`src/rtl/gfx_pattern_gen.sv`:
```
// Raster-order test pattern source: walks every visible (x,y) of a frame and
// emits {x, y, pixel} on a valid/ready stream, optionally frame after frame.
module gfx_pattern_gen #(
  parameter int H_WIDTH     = 12,
  parameter int V_WIDTH     = 12,
  parameter int COLOR_WIDTH = 4,
  parameter int H_VISIBLE   = 640,
  parameter int V_VISIBLE   = 480
) (
  input  logic                       clk,
  input  logic                       rst,
  input  logic                       start,
  input  logic [1:0]                 pattern,
  input  logic                       continuous,
  output logic                       busy,
  output logic                       frame_done,
  output logic [7:0]                 frame_cnt,
  output logic                       m_gfx_valid,
  input  logic                       m_gfx_ready,
  output logic [H_WIDTH-1:0]         m_gfx_x,
  output logic [V_WIDTH-1:0]         m_gfx_y,
  output logic [3*COLOR_WIDTH-1:0]   m_gfx_pixel
);

  localparam int PIX_W = 3 * COLOR_WIDTH;
  localparam int BAR_W = H_VISIBLE / 8;
  localparam int BC_W  = (BAR_W > 1) ? $clog2(BAR_W) : 1;
  localparam logic [H_WIDTH-1:0] X_LAST  = H_WIDTH'(H_VISIBLE - 1);
  localparam logic [V_WIDTH-1:0] Y_LAST  = V_WIDTH'(V_VISIBLE - 1);
  localparam logic [BC_W-1:0]    BC_LAST = BC_W'(BAR_W - 1);

  typedef enum logic {S_IDLE, S_STREAM} state_t;

  state_t                  state_q, state_d;
  logic [1:0]              pat_q, pat_d;
  logic [BC_W-1:0]         bar_cnt_q, bar_cnt_d;
  logic [2:0]              bar_idx_q, bar_idx_d;
  logic [7:0]              cnt_q, cnt_d, cnt_inc;
  logic [H_WIDTH-1:0]      x_p0, x_d;
  logic [V_WIDTH-1:0]      y_p0, y_d;
  logic [PIX_W-1:0]        pix_p0, pix_d;
  logic                    vld_p0, vld_d;
  logic                    done_p0, done_d;
  logic                    adv, last;

  // Colour for one coordinate; only the coordinate bits each pattern needs are passed in.
  function automatic logic [PIX_W-1:0] pattern_pixel(
    input logic [1:0]             pat,
    input logic [COLOR_WIDTH-1:0] x_lo,
    input logic [COLOR_WIDTH-1:0] y_lo,
    input logic                   chk,
    input logic [2:0]             bar,
    input logic [COLOR_WIDTH-1:0] f
  );
    logic [COLOR_WIDTH-1:0] ones;
    logic [COLOR_WIDTH-1:0] zero;
    ones = '1;
    zero = '0;
    case (pat)
      2'd0:    return {bar[2] ? ones : zero, bar[1] ? ones : zero, bar[0] ? ones : zero};
      2'd1:    return chk ? {ones, ones, ones} : {zero, zero, zero};
      2'd2:    return {x_lo, y_lo, f};
      default: return {f, f, f};
    endcase
  endfunction

  assign adv     = vld_p0 && m_gfx_ready;
  assign last    = (x_p0 == X_LAST) && (y_p0 == Y_LAST);
  assign cnt_inc = cnt_q + 8'd1;

  always_comb begin
    state_d   = state_q;
    pat_d     = pat_q;
    bar_cnt_d = bar_cnt_q;
    bar_idx_d = bar_idx_q;
    cnt_d     = cnt_q;
    x_d       = x_p0;
    y_d       = y_p0;
    pix_d     = pix_p0;
    vld_d     = vld_p0;
    done_d    = 1'b0;
    case (state_q)
      S_IDLE: begin
        if (start) begin
          state_d   = S_STREAM;
          pat_d     = pattern;
          x_d       = '0;
          y_d       = '0;
          bar_cnt_d = '0;
          bar_idx_d = '0;
          vld_d     = 1'b1;
          pix_d     = pattern_pixel(pattern, '0, '0, 1'b0, 3'd0, cnt_q[COLOR_WIDTH-1:0]);
        end
      end
      S_STREAM: begin
        if (adv && last) begin
          done_d = 1'b1;
          cnt_d  = cnt_inc;
          if (continuous) begin
            // Next frame's first beat is presented on the same edge: no bubble.
            pat_d     = pattern;
            x_d       = '0;
            y_d       = '0;
            bar_cnt_d = '0;
            bar_idx_d = '0;
            pix_d     = pattern_pixel(pattern, '0, '0, 1'b0, 3'd0, cnt_inc[COLOR_WIDTH-1:0]);
          end else begin
            state_d = S_IDLE;
            vld_d   = 1'b0;
          end
        end else if (adv) begin
          if (x_p0 == X_LAST) begin
            x_d       = '0;
            y_d       = y_p0 + V_WIDTH'(1);
            bar_cnt_d = '0;
            bar_idx_d = '0;
          end else begin
            x_d = x_p0 + H_WIDTH'(1);
            if (bar_cnt_q == BC_LAST) begin
              bar_cnt_d = '0;
              bar_idx_d = bar_idx_q + 3'd1;
            end else begin
              bar_cnt_d = bar_cnt_q + BC_W'(1);
            end
          end
          pix_d = pattern_pixel(pat_q, x_d[COLOR_WIDTH-1:0], y_d[COLOR_WIDTH-1:0],
                                x_d[4] ^ y_d[4], bar_idx_d, cnt_q[COLOR_WIDTH-1:0]);
        end
      end
      default: state_d = S_IDLE;
    endcase
  end

  // Output stage p0: coordinates, pixel and valid leave together.
  always_ff @(posedge clk) begin
    if (rst) begin
      state_q   <= S_IDLE;
      pat_q     <= '0;
      bar_cnt_q <= '0;
      bar_idx_q <= '0;
      cnt_q     <= '0;
      x_p0      <= '0;
      y_p0      <= '0;
      pix_p0    <= '0;
      vld_p0    <= 1'b0;
      done_p0   <= 1'b0;
    end else begin
      state_q   <= state_d;
      pat_q     <= pat_d;
      bar_cnt_q <= bar_cnt_d;
      bar_idx_q <= bar_idx_d;
      cnt_q     <= cnt_d;
      x_p0      <= x_d;
      y_p0      <= y_d;
      pix_p0    <= pix_d;
      vld_p0    <= vld_d;
      done_p0   <= done_d;
    end
  end

  assign busy        = (state_q == S_STREAM);
  assign frame_done  = done_p0;
  assign frame_cnt   = cnt_q;
  assign m_gfx_valid = vld_p0;
  assign m_gfx_x     = x_p0;
  assign m_gfx_y     = y_p0;
  assign m_gfx_pixel = pix_p0;

endmodule
```
`config.mk`:
```
export PLATFORM = ihp-sg13g2
export DESIGN_NAME = gfx_pattern_gen
export DESIGN_NICKNAME = d
export VERILOG_FILES = /design/src/rtl/gfx_pattern_gen.sv
export SDC_FILE = /design/constraint.sdc
export NUM_CORES = 1
export LEC_CHECK = 0
export ABC_AREA = 1
export ABC_CLOCK_PERIOD_IN_PS = 1710
export CORE_MARGIN = 25
export CORE_UTILIZATION = 40
export DETAILED_ROUTE_END_ITERATION = 12
export DONT_BUFFER_PORTS = 1
export GPL_TIMING_DRIVEN = 0
export RECOVER_POWER = 25
export SYNTH_ARGS = -nofsm -noshare
export SYNTH_HDL_FRONTEND = slang
export SYNTH_SLANG_ARGS = --single-unit
export TNS_END_PERCENT = 20
```
`constraint.sdc`:
```
create_clock -name clk -period 1.71 [get_ports clk]
set_input_delay 0.2565 -clock clk [delete_from_list [all_inputs] [get_ports clk]]
set_output_delay 0.2565 -clock clk [all_outputs]
set_load 0.01 [all_outputs]
```
# Word-level counts from Yosys, hierarchy flattened
# Index checks and enable logic that the tools add are counted.
# classes
reduce_logical	12
div	0
n_shift	0
add_sub_neg	5
n_mux	58
bitwise_logic	2
eq_ne	14
mul	0
order_cmp	0
# ops
cell	n
2-to-1 mux 12 bit	19
one-hot mux 12 bit (2 select lines)	5
2-to-1 mux 7 bit	6
one-hot mux 12 bit (3 select lines)	1
2-to-1 mux 3 bit	9
adder 12 x 1 -> 12 bit (second input constant)	2
one-hot mux 7 bit (2 select lines)	1
equality test 12 x 10 -> 1 bit (second input constant)	1
equality test 12 x 9 -> 1 bit (second input constant)	1
2-to-1 mux 4 bit	3
AND reduction 3 bit	3
adder 8 x 1 -> 8 bit (second input constant)	1
adder 7 x 1 -> 7 bit (second input constant)	1
equality test 7 bit (second input constant)	1
2-to-1 mux 1 bit	7
2-to-1 mux 2 bit	3
inequality test 2 bit (second input constant)	3
inequality test 3 x 1 -> 1 bit (second input constant)	2
one-hot mux 3 bit (2 select lines)	1
equality test 2 x 1 -> 1 bit (second input constant)	2
equality test 2 bit (second input constant)	2
logical NOT 2 bit	2
one-hot mux 1 bit (2 select lines)	2
one-hot mux 2 bit (2 select lines)	1
other kinds (9)	12
# word_totals
elab_cells	102
mem_bits_rw	0
latchBits	0
input_bits	7
out_inout_bits	47
mem_bits_ro	0
memories	0
register_bits	59

# Logic depth before layout (Yosys ltp)
# logic_depth
depth_word	11
ltp_mapped	12
depth_no_buf	12

# Worst setup path before layout
# OpenSTA, ideal clock, no wires.
# synth_timing
kind	flip-flop to flip-flop
start	reg x_p0[0] (netlist: m_gfx_x[0])
end	reg x_p0[9] (netlist: m_gfx_x[9])
setup_ns	0.130
n_path_buf	2
setup_slack_ns	-0.086
arrival_ns	1.667
path_stages_with_launch	13
synth_period_minus_slack_ns	1.796
t_required_ns	1.580
path_cell_list	dfrbpq_1 -> nand2_2 -> nor3_2 -> nand4_1 -> nor3_2 -> nand3_1 -> nor3_2 -> nand2_2 -> nand3_1 -> buf_8 -> buf_8 -> nor3_1 -> nor3_1
# synth_via
elab_chain_cells	8
word_cells_on_any_way	14
classes_between	1 x add/sub; 3 x eq/ne; 7 x mux; 3 x reduce/logical
# synth_rtl
item	line	rtl
start, declared	39	logic [H_WIDTH-1:0] x_p0, x_d;
start signal, assigned	142	x_p0 <= '0;
start signal, assigned	153	x_p0 <= x_d;
adder 12 x 1 -> 12 bit or equality test 12 x 10 -> 1 bit (tied branches)	118, 68, 112	
2-to-1 mux 12 bit	112	if (x_p0 == X_LAST) begin
2-to-1 mux 12 bit	111	end else if (adv) begin
2-to-1 mux 12 bit	96	if (adv && last) begin
2-to-1 mux 12 bit	82	case (state_q)
2-to-1 mux 12 bit	111	
2-to-1 mux 12 bit	96	
one-hot mux 12 bit (2 select lines)	82	
# Several ways; a longest one is shown, not always the timed one. The select of a mux whose other input is x is not followed.
# A chain may end at the register's enable or synchronous reset.

# Worst setup path after layout
# layout_timing
start	reg x_p0[0] (netlist: m_gfx_x[0])
end	reg pix_p0[1] (netlist: m_gfx_pixel[1])
# layout_via
elab_chain_cells	11
word_cells_on_any_way	26
classes_between	1 x add/sub; 3 x eq/ne; 18 x mux; 1 x bitwise; 3 x reduce/logical
# layout_rtl
item	line	rtl
adder 12 x 1 -> 12 bit or equality test 12 x 10 -> 1 bit (tied branches)	118, 68, 112	
2-to-1 mux 12 bit	112	
2-to-1 mux 12 bit	111	
2-to-1 mux 12 bit	96	
2-to-1 mux 12 bit	82	
XOR 1 bit	127	x_d[4] ^ y_d[4], bar_idx_d, cnt_q[COLOR_WIDTH-1:0]);
2-to-1 mux 12 bit	61	2'd1: return chk ? {ones, ones, ones} : {zero, zero, zero};
one-hot mux 12 bit (3 select lines)	59	case (pat)
2-to-1 mux 12 bit	111	
2-to-1 mux 12 bit	96	
one-hot mux 12 bit (2 select lines)	82	
end signal, assigned	155	pix_p0 <= pix_d;
end, declared	41	logic [PIX_W-1:0] pix_p0, pix_d;
# Several ways; a longest one is shown, not always the timed one. The select of a mux whose other input is x is not followed.

==> qor.csv <==
stage;metric;value;unit
finish;drive_above_1_share;0.175;
detailed_routing;viasPerCell;5.59;
finish;final_common_cell;nand2_1;
synth;synth_warnings;1;
die;row_count;32;
timing;totalNegativeSetupSlack;-2.85;ns
synth;avgSynthCellArea;14.0;µm²
global_route;grt.overflow.total;0;
synth;synth_cells;440;
global_route;grt_use_total;0.0653;
critical_path;arrival;2.02;ns
place;place_hpwl;11.0;mm
synth;yosysTopAreaCellShare;0.469;
finish;syn2layout_area_growth;31.7;%
critical_path;slowest_stage;dfrbpq_2;
detailed_routing;drt_iter0_markers;233;
clock_tree;h-tree-depth;4;
detailed_routing;wl;14.6;mm
global_route;grt_max_degree;17;
critical_path;startpoint_type;register;
die;die_w;174;µm
clock_tree;clock-root-buffer;buf_4;
worst_hold_path;hp-class;in2reg;
timing;slew_headroom;0.886;
critical_path;crit_path_end_kind;register;
critical_path;crit_type;reg2reg;
global_route;grt_pass1_wl;22.4;mm
die;die_area;30300;µm²
power_and_ir_drop;ir_worst_vdd;4870;µV
die;die_height;174;µm
critical_path;critical_path.max_fanout;8;
clock_tree;cts_tree;built;
timing;hold_violations;0;
global_route;grt_antenna_before_repair;0;
timing;slew_violations;0;
clock_tree;clockBufferDepth;2;
synth;synth-seq-cells;59;
detailed_routing;wire_per_inst;25.0;µm
die;nWellTaps;0;
clock_tree;clock_latency;0.33;ns
timing;maxClockFrequency;552;MHz
clock_tree;cts_inserted_buffers;17;
place;portBuffers;0;
clock_tree;cts.sinks;59;
detailed_routing;routed-via-count;3264;
timing;rsz0062_at_grt;true;
detailed_routing;drc_errors;0;
synth;ys_seq_area_frac;0.469;
power_and_ir_drop;pwr_density_cell;442;nW/µm²
timing;setup_viol;49;
synth;ys_top_cells_by_area;dfrbpq_1 47%, a21oi_1 8.4%, nand2_1 8.1%;
run;cap_violations;0;
power_and_ir_drop;leakage;467;nW
critical_path;worstPathCellList;nand2_2, nor3_2, nand4_1, buf_2, nor3_2, nand3_1, nor3_2, nand2_2, nand3_1, inv_2, buf_8, buf_16, buf_16, buf_1, o21ai_1, a21oi_1;
die;initial_utilization;0.413;
timing;finalWorstSetupSlack;-0.101;ns
finish;layout_common_cells;60 x nand2_1, 59 x tiehi, 55 x dfrbpq_1, 51 x buf_1, 48 x inv_1;
power_and_ir_drop;power;3.59;mW
critical_path;critPathMostFrequentCell;nor3_2;
finish;final_util;0.544;
timing;min_period;1.81;ns
timing;tightest_slew;0.285;ns
detailed_routing;antenna_left;0;
synth;synth_area;6160;µm²
clock_tree;clk_pin_slew;0.03;ns
critical_path;required;1.92;ns
run_status;outcome;finished, violations left;
finish;final_nets;578;
clock_tree;holdBufCountCts;0;
finish;diodes;0;
run_status;violations;max-fanout violations, negative setup slack;
timing;drv_fanout;1;
global_route;grt_pass1_vias;3217;
timing;min_period_over_period;1.06;
critical_path;cp_slowest_stage_delay;0.23;ns
place;place.gp.congestion;0.482;
die;core;14900;µm²
detailed_routing;drtPass1Iterations;4;
synth;yosysTopAreaCell;dfrbpq_1;
die;ios;54;
timing;clock-skew-final;0.00683;ns
synth;yosysUniqueCellTypes;29;
power breakdown:
part           switching [mW]  internal [mW]  total, mW
Sequential             0.0519           1.94       1.99
Clock                   0.441          0.778       1.22
Combinational           0.197          0.179      0.377
Total                   0.690           2.90       3.59
final timing paths:
kind / startpoint / endpoint / slack, ns / depth (start not counted)
max: m_gfx_x[0] / m_gfx_pixel[1] / -0.10 / 16
min: pattern[0] / pat_q[0] / 0.04 / 2
max reg2reg: m_gfx_x[0] / m_gfx_pixel[1] / -0.10 / 16
min reg2reg: bar_cnt_q[3] / bar_cnt_q[3] / 0.32 / 2
timing repair:
| item | 4_1_cts | 5_1_grt |
|---|---|---|
| gates resized for setup | 57 | 35 |
| pin swaps | 25 | 20 |
| setup buffers | 29 | 12 |
| setup endpoints to repair | 59 | 57 |
worst max-delay path, delay by kind of cell, from the launching register on:
kind	cells	cell delay [ns]
AOI/OAI and AO/OA	2	0.13
buffers and inverters	6	0.46
DFF	1	0.23
and+or+nand+nor	8	0.86
Yosys cell counts:
master,count
nand4_1,3
o21ai_1,31
nor4_1,2
and3_1,1
nand3b_1,2
nor3_2,4
dfrbpq_1,59
and2_1,2
buf_2,1
nor2_1,52
xor2_1,5
or2_1,2
a22oi_1,4
xnor2_1,11
a21oi_1,57
inv_1,44
inv_4,1
nor2_2,1
buf_4,1
buf_8,4
buf_1,10
nand2_1,69
nand2b_1,3
nand3_1,28
nor3_1,27
inv_2,1
nor2b_1,10
tiehi,1
nand2_2,4
registers in the layout, summed over array words and instances (netlist names):
register / cells
m_gfx_pixel: 12
m_gfx_x: 12
m_gfx_y: 12
frame_cnt: 8
bar_cnt_q: 7
bar_idx_q: 3
pat_q: 2
busy: 1
frame_done: 1
m_gfx_valid: 1
metal layers:
layer	wire length, µm	GRT usage
Metal5	0	0
Metal4	710	0.000145
Metal3	6830	0.110
Metal2	7060	0.155
cells by family after synthesis:
logic type,synth area share
AO/OA/AOI/OAI,0.137
flip-flops,0.469
AND/OR/NAND/NOR,0.283
buffers and inverters,0.0727
other,0.00118
XOR/XNOR,0.0377
final cells by class:
class                           count  area, µm²
Buffer                             16        281
Clock buffer                       27        464
Clock inverter                      5       27.2
Fill cell                         871       6810
Inverter                           46        270
Multi-Input combinational cell    318       3030
Sequential cell                    59       2900
Tie cell                           59        428
Timing Repair Buffer               54        720
metrics by stage:
stage | instances | worst slack (ns) | area, µm² | hold WS [ns]
6_report | 584 | -0.101 | 8120 | 0.0431
5_1_grt | 584 | -0.235 | 8120 | 0.0164
4_1_cts | 572 | -0.140 | 7850 | 0.0258
3_5_place_dp | 515 | -1.08 | 6740 | 0.293
3_3_place_gp | 498 | -0.540 | 6610 | 0.286
2_1_floorplan | 498 | -0.0420 | 6610 | 0.275
Power figures use the tool's default switching activity.
